**src/rtl/fft8_input_loader_if.sv**
```systemverilog
// Sample-in / frame-out bundle for the FFT8 input loader.
// The slave side is the loader; the master side is its environment.
interface fft8_input_loader_if #(
    parameter int N = 4
) ();
    localparam int W = 2 ** N;

    logic [W-1:0] in_data;
    logic         in_valid;
    logic         in_ready;

    logic [W-1:0] out_0;
    logic [W-1:0] out_1;
    logic [W-1:0] out_2;
    logic [W-1:0] out_3;
    logic [W-1:0] out_4;
    logic [W-1:0] out_5;
    logic [W-1:0] out_6;
    logic [W-1:0] out_7;
    logic         out_valid;
    logic         out_ready;

    modport master (
        output in_data, in_valid, out_ready,
        input  in_ready, out_valid,
        input  out_0, out_1, out_2, out_3,
        input  out_4, out_5, out_6, out_7
    );

    modport slave (
        input  in_data, in_valid, out_ready,
        output in_ready, out_valid,
        output out_0, out_1, out_2, out_3,
        output out_4, out_5, out_6, out_7
    );
endinterface

```
**src/rtl/fft8_input_loader.sv**
```systemverilog
// FFT8 input loader: serial samples into ping-pong banks,
// stored bit-reversed and presented as one parallel frame.
module fft8_input_loader #(
    parameter int N = 4
) (
    input  logic                  clk,
    input  logic                  rst,
    fft8_input_loader_if.slave    bus
);
    localparam int W = 2 ** N;

    function automatic logic [2:0] bitrev3(input logic [2:0] k);
        return {k[0], k[1], k[2]};
    endfunction

    logic [1:0][7:0][W-1:0] bank_q;
    logic                   wr_bank_q, wr_bank_d;
    logic                   rd_bank_q, rd_bank_d;
    logic [2:0]             wr_cnt_q, wr_cnt_d;
    logic [1:0]             full_q, full_d;

    logic in_ready;
    logic wr_fire;
    logic rd_fire;

    always_comb begin
        in_ready  = !full_q[wr_bank_q];
        wr_fire   = bus.in_valid && in_ready;
        rd_fire   = full_q[rd_bank_q] && bus.out_ready;
        wr_bank_d = wr_bank_q;
        rd_bank_d = rd_bank_q;
        wr_cnt_d  = wr_cnt_q;
        full_d    = full_q;
        if (wr_fire) begin
            wr_cnt_d = wr_cnt_q + 3'd1;
            if (wr_cnt_q == 3'd7) begin
                full_d[wr_bank_q] = 1'b1;
                wr_bank_d         = ~wr_bank_q;
            end
        end
        // Completion and release always hit different banks.
        if (rd_fire) begin
            full_d[rd_bank_q] = 1'b0;
            rd_bank_d         = ~rd_bank_q;
        end
    end

    always_ff @(posedge clk or negedge rst) begin
        if (!rst) begin
            bank_q    <= '0;
            wr_bank_q <= 1'b0;
            rd_bank_q <= 1'b0;
            wr_cnt_q  <= 3'd0;
            full_q    <= 2'b00;
        end else begin
            wr_bank_q <= wr_bank_d;
            rd_bank_q <= rd_bank_d;
            wr_cnt_q  <= wr_cnt_d;
            full_q    <= full_d;
            if (wr_fire) begin
                bank_q[wr_bank_q][bitrev3(wr_cnt_q)] <= bus.in_data;
            end
        end
    end

    assign bus.in_ready  = in_ready;
    assign bus.out_valid = full_q[rd_bank_q];

    assign bus.out_0 = bank_q[rd_bank_q][0];
    assign bus.out_1 = bank_q[rd_bank_q][1];
    assign bus.out_2 = bank_q[rd_bank_q][2];
    assign bus.out_3 = bank_q[rd_bank_q][3];
    assign bus.out_4 = bank_q[rd_bank_q][4];
    assign bus.out_5 = bank_q[rd_bank_q][5];
    assign bus.out_6 = bank_q[rd_bank_q][6];
    assign bus.out_7 = bank_q[rd_bank_q][7];
endmodule
```
**src/flat_wrapper.sv**
```systemverilog
// flat-port wrapper written by rule: the top's interface ports become plain ports
module fft8_input_loader_flat 
#(
    parameter int N = 4
)
  (clk, rst, bus_in_data, bus_in_valid, bus_out_ready, bus_in_ready, bus_out_valid, bus_out_0, bus_out_1, bus_out_2, bus_out_3, bus_out_4, bus_out_5, bus_out_6, bus_out_7);
  fft8_input_loader_if #(.N(N)) bus_i ();
  input  logic clk;
  input  logic rst;
  input wire logic [$bits(bus_i.in_data)-1:0] bus_in_data;
  input wire logic [$bits(bus_i.in_valid)-1:0] bus_in_valid;
  input wire logic [$bits(bus_i.out_ready)-1:0] bus_out_ready;
  output wire logic [$bits(bus_i.in_ready)-1:0] bus_in_ready;
  output wire logic [$bits(bus_i.out_valid)-1:0] bus_out_valid;
  output wire logic [$bits(bus_i.out_0)-1:0] bus_out_0;
  output wire logic [$bits(bus_i.out_1)-1:0] bus_out_1;
  output wire logic [$bits(bus_i.out_2)-1:0] bus_out_2;
  output wire logic [$bits(bus_i.out_3)-1:0] bus_out_3;
  output wire logic [$bits(bus_i.out_4)-1:0] bus_out_4;
  output wire logic [$bits(bus_i.out_5)-1:0] bus_out_5;
  output wire logic [$bits(bus_i.out_6)-1:0] bus_out_6;
  output wire logic [$bits(bus_i.out_7)-1:0] bus_out_7;
  assign bus_i.in_data = bus_in_data;
  assign bus_i.in_valid = bus_in_valid;
  assign bus_i.out_ready = bus_out_ready;
  assign bus_in_ready = bus_i.in_ready;
  assign bus_out_valid = bus_i.out_valid;
  assign bus_out_0 = bus_i.out_0;
  assign bus_out_1 = bus_i.out_1;
  assign bus_out_2 = bus_i.out_2;
  assign bus_out_3 = bus_i.out_3;
  assign bus_out_4 = bus_i.out_4;
  assign bus_out_5 = bus_i.out_5;
  assign bus_out_6 = bus_i.out_6;
  assign bus_out_7 = bus_i.out_7;
  fft8_input_loader #(.N(N)) u_core (.clk(clk), .rst(rst), .bus(bus_i));
endmodule
```
**config.mk**
```make
export PLATFORM = asap7
export DESIGN_NAME = fft8_input_loader_flat
export DESIGN_NICKNAME = d
export VERILOG_FILES = /design/src/rtl/fft8_input_loader_if.sv /design/src/rtl/fft8_input_loader.sv /design/src/flat_wrapper.sv
export SDC_FILE = /design/constraint.sdc
export NUM_CORES = 1
export LEC_CHECK = 0
export BUFFER_PORTS_ARGS = -buffer_cell BUFx2_ASAP7_75t_R
export CORE_UTILIZATION = 40
export CORNER = BC
export CTS_CLUSTER_DIAMETER = 8
export CTS_CLUSTER_SIZE = 28
export DETAILED_ROUTE_END_ITERATION = 10
export PLACE_DENSITY = 0.68
export SLEW_MARGIN = 20
export SYNTH_ARGS = -nofsm -noshare
export SYNTH_HDL_FRONTEND = slang
export SYNTH_SLANG_ARGS = --single-unit
```
**constraint.sdc**
```tcl
# times in ps, capacitances in fF
create_clock -name clk -period 210 [get_ports clk]
set_input_delay 21 -clock clk [delete_from_list [all_inputs] [get_ports clk]]
set_output_delay 21 -clock clk [all_outputs]
set_load 10 [all_outputs]
```
### Word-level counts from Yosys, hierarchy flattened

Index checks and enable logic that the tools add are counted.

| word-level totals | value |
|---|---|
| bits in registers | 263 |
| word-level logic and storage cells | 58 |
| output and inout port bits | 130 |
| input port bits | 20 |

| operators by class | value |
|---|---|
| multiplexer cells | 18 |
| add/subtract/negate cells | 1 |
| bitwise gates (word level) | 5 |
| $lt $le $gt $ge | 6 |
| eq/ne operators | 1 |
| reduce and logical (&&, ||, !) cells | 7 |

Operator list:

| cell | count |
|---|---|
| $mux W128 | 3 |
| $bwmux W256 | 1 |
| $demux W128 S1 | 1 |
| $demux W16 S3 | 1 |
| $mux W16 | 1 |
| $mux W1 | 6 |
| $mux W2 | 3 |
| $logic_and A1 B1 Y1 | 5 |
| $lt A1 B2 Y1 const B | 2 |
| $lt A3 B4 Y1 const B | 1 |
| $add A3 B1 Y3 const B | 1 |
| $eq A3 B3 Y1 const B | 1 |
| $ge A3 B1 Y1 const B | 1 |
| $and A2 B2 Y2 | 1 |
| $demux W1 S1 | 2 |
| $ge A1 B1 Y1 const B | 2 |
| $not A1 Y1 | 2 |
| $not A2 Y2 | 1 |
| $or A2 B2 Y2 | 1 |
| $reduce_and A2 Y1 | 1 |
| $logic_not A1 Y1 | 1 |

### Depth between registers and ports, before layout

Gate-level depths: netlist (run 1).

| logic depth | value |
|---|---|
| word-level depth | 9 |
| depth in mapped cells | 7 |
| mapped depth without buffers | 4 |

### Worst setup path after synthesis (run 1)

No wires, ideal clock.

| timing | value |
|---|---|
| path kind | flip-flop to flip-flop |
| start point | register u_core.wr_bank_q |
| end point | register u_core.bank_q[65] in the netlist's numbering |
| library setup time | 14.7 ps |
| clock period less this slack | 177.9 ps |
| data required time | 195.3 ps |
| path buffers | 2 |
| slack | 32.1 ps |
| arrival | 163.2 ps |
| cell stages (with the launch flop) | 7 |
| path through | DFFASRHQNx1 BUFx3 NAND2x1 OR4x1 BUFx3 NAND2x1 OA21x2 |

| between the ends | value |
|---|---|
| longest elaborated chain between the ends | 5 |
| elaborated cells on any way between the ends | 10 |
| classes of those cells | order compare (2); mux (5); reduce/logical (3) |

RTL lines:

| what | RTL line | source |
|---|---|---|
| from (decl) | fft8_input_loader.sv:17 | `logic wr_bank_q, wr_bank_d;` |
| from (signal assigned) | fft8_input_loader.sv:56 | `wr_bank_q <= wr_bank_d;` |
| $lt A1 B2 Y1 (implied by the code) or $ge A1 B1 Y1 (tied branches) | fft8_input_loader.sv:61 | `bank_q[wr_bank_q][bitrev3(wr_cnt_q)] <= bus.in_data;` |
| $logic_and A1 B1 Y1 (implied by the code) | fft8_input_loader.sv:61 |  |
| $mux W128 (implied by the code) | fft8_input_loader.sv:61 |  |
| $demux W128 S1 | fft8_input_loader.sv:61 |  |
| $bwmux W256 | fft8_input_loader.sv:61 |  |
| to (signal, indexed assignment) | fft8_input_loader.sv:61 |  |
| to (decl) | fft8_input_loader.sv:16 | `logic [1:0][7:0][W-1:0] bank_q;` |

Several ways; a longest one is shown, not always the timed one. The select of a mux whose other input is x is not followed.
A chain may end at the register's enable or synchronous reset.

### Final worst setup path (run 1)

| timing | value |
|---|---|
| start point | register u_core.rd_bank_q |
| end point | output port bus_out_5[1] |

| between the ends | value |
|---|---|
| longest elaborated chain between the ends | 2 |

RTL lines:

| what | RTL line | source |
|---|---|---|
| from (decl) | fft8_input_loader.sv:18 | `logic rd_bank_q, rd_bank_d;` |
| from (signal assigned) | fft8_input_loader.sv:57 | `rd_bank_q <= rd_bank_d;` |
| $mux W128 (2 in series) | -- |  |
| to (decl) | flat_wrapper.sv:20 | `output wire logic [$bits(bus_i.out_5)-1:0] bus_out_5;` |

Every way passes these cells. The select of a mux whose other input is x is not followed.

==> results.txt, run 1 <==
HPWL after DPL: 2760 um
worst r2r src: u_core.full_q[1]$_DFF_PN0_
height of the die: 24.0 um
Reg clk slew, reported paths: 15 ps
WL/cell: 2.38 um
Worst Path Required: 189 ps
Worst Tran Pin Value: 165 ps
die area: 574 um^2
CP Cell Sequence: BUFx6f > BUFx12f > BUFx12f > NAND2x1 > OA21x2 > BUFx6f
critical path startpoint category: flop
fin cells: 1945
Crit Path Max Fanout: 8
CTS Sinks: 263
Primary FF master, synth: DFFASRHQNx1
R2R Setup Slk: 2 ps
via count: 13400
CTS buffer count: 21
clock tree buffer depth: 3
fin crit period: 244 ps
synthesized flop and latch total: 263
CP Capture Type: output port
post-synth design cell area: 193 um^2
CP peak stage delay: 43 ps
Area after DPL: 216 um^2
FF-to-FF End: u_core.bank_q[152]$_DFFE_PN0P_
Crit Path Class: reg2out
final hold vios: 0
PD cells: 62400 nW/um^2
post-route ant nets: 0
GR peak layer: M2
normalized max-slew margin: 48.3%
DRC viols: 0
leading area contributor after synthesis: DFFASRHQNx1
first-pass GRT wire length: 6970 um
outcome: finished, violations left
vias in the first global route: 12000
ANT cells: 0
sequential share of the synthesized area: 51.7%
H-tree levels: 1
gr usage total: 9.45%
Vias/cell: 6.90
drt first pass iters: 4
Hold WS: 2.30 ps
Max Slew Vio Count: 0
fmax: 4100 MHz
most common cell in the synthesized netlist: NAND2x1
area grow syn2layout: 27.8%
warnings from Yosys: 1
Worst Hold Class: in2async
Crit-path slowest cell: DFFASRHQNx1
M3 Track Usage GR: 18.9%
largest net degree at the start of global routing: 45
Initial Utilization: 40.2%
post-synthesis async set-or-reset flop share: 100%
CTS tree: done
top cells by count, synth: NAND2x1 (292), OA21x2 (288), DFFASRHQNx1 (263)
Max-Cap Viols: 0
Pleak: 139 nW
Nets: 1789
post-route cell area: 247 um^2
global-route M4 utilization: 1.80%
clk_skew: 7.72 ps
critical path arrival: 223 ps
# rows: 81
Peak VDD IR: 32.4 mV
RSZ-0062 raised after global routing: true
Ports: 150
share of layout cells above drive strength 1: 37.5%
placed insts: 1840
Avg Inst Size Synth: 0.146 um^2
clk root buf: BUFx8
core area: 479 um^2
synth unique cells: 29
FF-to-FF path depth: 5
global route overflow: 0
die width: 24.0 um
ranking of synthesized cells by area: DFFASRHQNx1 (52%), OA21x2 (15%), NAND2x1 (13%)
DRT Wirelength: 4620 um
Final Cycle Share: 116%
Yosys top cell area share: 51.7%
M2 GRT Util: 24.0%
Iteration-0 DRC Markers: 242
Filler cells: 2385
worst skew pair latency: 68 ps
routability cong.: 0.545
setup violators final: 129
failing checks: setup timing
Port Buf Inserts: 149
pre-CTS setup slack: 11.2 ps
total power: 0.0154 W
Mapped Cells: 1323
setup ws final: -34.0 ps
==> state kept, by name (all words and copies together) (netlist names) <==
name and cells:
u_core.full_q 2, u_core.rd_bank_q 1, u_core.bank_q 256, u_core.wr_bank_q 1, u_core.wr_cnt_q 3
==> through the flow <==
step / setup TNS, ps / util [%]
after floorplan: 0 / -
after global placement: 0 / 45.0
after detailed placement: 0 / 45.0
after CTS: -3374 / 50.3
after global routing: -4598 / 51.4
final: -3595 / 51.4
==> cells by family after synthesis <==
group,share of synthesized area (%)
and+or+nand+nor,19.4
buffers and inverters,8.55
AOI/OAI and AO/OA,20.2
DFF,51.7
xor gates and xnor gates,0.166
other,0.0227
==> report_power, final <==
part           total [W]  internal, W  switching, W
Clock            0.00179     0.000968      0.000823
Sequential       0.00413      0.00337      0.000762
Combinational    0.00946      0.00444       0.00502
==> worst max-delay path: cells and delay by family (launching register included) <==
family	cells	cell delay [ps]
buffers and inverters	4	73
AND/OR/NAND/NOR	1	11
flip-flops	1	43
AO/OA/AOI/OAI	1	19
==> cell usage in the layout, fill, tap and decap left out, types with 2 or more instances in the layout <==
cell,instances
OA21x2,288
DFFASRHQNx1,263
TIEHIx1,263
NAND2x1,257
BUFx6f,153
INVx1,135
AO21x1,79
NOR2x1,54
AND3x1,48
BUFx2,45
BUFx3,45
NAND2x2,37
AO21x2,21
BUFx16f,20
BUFx12f,15
OR5x1,6
BUFx4f,6
CKINVDCx6p67,5
OR4x1,4
BUFx8,4
AND2x2,3
AOI21x1,3
INVx5,3
BUFx4,3
OR2x2,2
INVx2,2
AND3x4,2
XNOR2x2,2
CKINVDCx5p33,2
BUFx10,2
==> worst max-delay path by stage <==
| stage | slack [ps] | startpoint | to | cells after the start |
|---|---|---|---|---|
| after floorplan | 32 | u_core.wr_bank_q$_DFFE_PN0P_ | u_core.bank_q[65]$_DFFE_PN0P_ | 6 |
| after global placement | 13 | u_core.wr_cnt_q[2]$_DFFE_PN0P_ | u_core.bank_q[219]$_DFFE_PN0P_ | 5 |
| after detailed placement | 11 | u_core.wr_cnt_q[2]$_DFFE_PN0P_ | u_core.bank_q[217]$_DFFE_PN0P_ | 5 |
| after CTS | -30 | u_core.rd_bank_q$_DFFE_PN0P_ | bus_out_5[1] | 6 |
| after global routing | -41 | u_core.rd_bank_q$_DFFE_PN0P_ | bus_out_5[1] | 6 |
| final | -34 | u_core.rd_bank_q$_DFFE_PN0P_ | bus_out_5[1] | 6 |
==> cell type report <==
cell class	count	area [um^2]	area share, %
Sequential cell	263	99.7	40.4
Multi-Input combinational cell	812	78.8	31.9
Timing Repair Buffer	271	35.9	14.6
Tie cell	263	11.5	4.66
Clock buffer	25	6.85	2.78
Inverter	137	6.02	2.44
Tap cell	162	4.72	1.92
Clock inverter	12	3.11	1.26
==> metal layers <==
metal | routed length, um | share of wire [%]
M5 | 96 | 2.1
M3 | 2250 | 49
M4 | 458 | 9.9
M7 | 0 | 0
M2 | 1820 | 39
M6 | 0 | 0
==> timing repair <==
item                                    in CTS  in global routing
resized for setup                          417                 57
cloned                                      14                  4
hold buffers                                25                  0
pin swaps                                    7                 16
hold endpoints to repair                   253                  0
setup buffers                                7                 18
endpoints found under the setup margin     130                152
(Power assumes the default switching activity.)
==> inputs of run 2 (changes only) <==
- ABC_AREA: default -> 1
- PLACE_DENSITY: 0.68 -> 0.67
==> results.txt, run 2 <==
Nets: 2092
sequential share of the synthesized area: 43.6%
Filler cells: 2750
CP startpoint: u_core.rd_bank_q$_DFFE_PN0P_
Top reg by flops: u_core.bank_q
worst r2r src: u_core.wr_bank_q$_DFFE_PN0P_
hold wc startpoint: bus_in_data[0]
Mapped Cells: 1612
global route overflow: 0
outcome: finished, violations left
most common cell in the synthesized netlist: OAI21x1
critical path arrival: 224 ps
leading cell types in the layout, fill and taps excluded: OAI21x1 (355), INVx1 (275), DFFASRHQNx1 (263), TIEHIx1 (263), NOR2x1 (174)
fin crit period: 245 ps
routability cong.: 0.574
WL/cell: 2.58 um
Worst Hold Class: in2reg
total power: 0.0153 W
Max Slew Vio Count: 0
die area: 671 um^2
Worst Tran Pin Value: 140 ps
Worst Path Required: 189 ps
top cells by count, synth: OAI21x1 (355), INVx1 (277), DFFASRHQNx1 (263)
post-synth design cell area: 229 um^2
Initial Utilization: 40.3%
Port Buf Inserts: 149
Reg area: 99.7 um^2
Avg Inst Size Synth: 0.142 um^2
Yosys top cell area share: 43.6%
CTS Sinks: 263
clk root buf: BUFx8
final hold vios: 0
critical path startpoint category: flop
setup ws final: -35.3 ps
warnings from Yosys: 1
synthesized flop and latch total: 263
Hold WS: 2.80 ps
fmax: 4080 MHz
post-route cell area: 283 um^2
area of the multi-input gates: 105 um^2
ANT cells: 0
DRC viols: 0
Final Cycle Share: 117%
Crit Path Max Fanout: 13
DRT Wirelength: 5830 um
# rows: 88
pre-CTS setup slack: 3.86 ps
Area after DPL: 254 um^2
Crit Path Class: reg2out
drt first pass iters: 4
area grow syn2layout: 23.8%
CTS buffer count: 22
commonest non-fill, non-tap cell in the layout: OAI21x1
HPWL after DPL: 3700 um
gr usage total: 9.94%
Iteration-0 DRC Markers: 354
post-route ant nets: 0
Ports: 150
Pleak: 136 nW
R2R Setup Slk: 2 ps
Max-Cap Viols: 0
largest net degree at the start of global routing: 49
H-tree levels: 1
Vias/cell: 7.26
CTS tree: done
synth unique cells: 26
failing checks: setup timing
core area: 567 um^2
RSZ-0062 raised after global routing: true
share of layout cells above drive strength 1: 19.1%
PD cells: 54100 nW/um^2
height of the die: 25.9 um
via count: 16400
clock tree buffer depth: 3
max FFs per register: 256
normalized max-slew margin: 56.1%
ranking of synthesized cells by area: DFFASRHQNx1 (44%), OAI21x1 (18%), NOR2x1 (6.8%)
Primary FF master, synth: DFFASRHQNx1
setup violators final: 130
Peak VDD IR: 16.2 mV
clk_skew: 5.18 ps
die width: 25.9 um
CP Capture Type: output port
vias in the first global route: 14100
Reg clk slew, reported paths: 15 ps
worst skew pair latency: 68 ps
leading area contributor after synthesis: DFFASRHQNx1
first-pass GRT wire length: 8410 um
post-synthesis async set-or-reset flop share: 100%
Largest regs: u_core.bank_q (256), u_core.wr_cnt_q (3), u_core.full_q (2)
run 2: cell types whose count changed after synthesis, sizes merged, moves of 22 or more:
cell | previous run | this run
NAND2 | 294 | 83
AOI21 | 3 | 51
OA21 | 288 | 0
AND3 | 50 | 1
AO21 | 100 | 130
INV | 137 | 287
NOR3 | 0 | 52
NAND3 | 0 | 72
BUF | 110 | 132
NOR2 | 55 | 181
OAI21 | 0 | 355
run 2: layout make-up:
type	count	area share [%]
clock buffers	25	2.56
clock inverters	14	1.26
inverters	287	4.55
multi-input cells	929	36.9
flip-flops and latches	263	35.2
well taps	176	1.81
tie cells	263	4.07
repair buffers	306	13.6
run 2: worst max-delay path, cell delays in order (launching register included):
cell and delay, ps:
DFFASRHQNx1 43, BUFx6f 17, BUFx12f 15, BUFx12f 18, NOR2x1 12, AO21x1 19
BUFx6f 17
run 2: where the power goes:
part / switching [W] / total [W] / internal, W / leakage [nW]
logic: 0.00624 / 0.00979 / 0.00354 / 98.3
clock network: 0.000911 / 0.00196 / 0.00105 / 9.03
registers: 0.000482 / 0.00356 / 0.00308 / 29.0
run 2: per-layer routing:
metal	global-route usage (%)	vias to the layer above	wire length, um
M6	0	0	0
M3	20.2	1167	2930
M5	1.03	0	91
M2	25.0	9419	2130
M4	2.12	106	684
M7	0	-	0
M1	-	5740	-
run 2: logic make-up (layout without fill, tap and decap cells):
kind of cell	count (synthesis)	in the layout	synth area share (%)
other cells	1	263	0.0191
flops	263	263	43.6
buf+inv	419	632	11.0
compound gates	536	536	25.7
xor+xnor	3	3	0.210
simple gates	390	390	19.5
run 2: what timing repair did:
item / in CTS / in global routing
setup buffers: 2 / 18
hold buffers: 46 / 1
gates cloned: 0 / 11
hold endpoints to repair: 275 / 1
resized for setup: 215 / 228
pin swaps: 0 / 8
setup endpoints to repair: 130 / 158
run 2: worst paths after layout:
path / depth (start not counted) / end
min in group asynchronous: 5 / u_core.bank_q[85]$_DFFE_PN0P_
worst max-delay path: 6 / bus_out_5[15]
worst min register to register: 3 / u_core.bank_q[28]$_DFFE_PN0P_
worst max register to register: 7 / u_core.bank_q[156]$_DFFE_PN0P_
max in group asynchronous: 5 / u_core.bank_q[19]$_DFFE_PN0P_
worst min-delay path: 5 / u_core.bank_q[80]$_DFFE_PN0P_
run 2: metrics by stage:
stage	utilization, %	setup TNS, ps	instances
finish	49.9	-3840	2263
global route	49.9	-4787	2263
CTS	48.1	-4044	2233
detailed placement	44.7	0	2146
global placement	44.7	0	2146
floorplan	-	0	1874
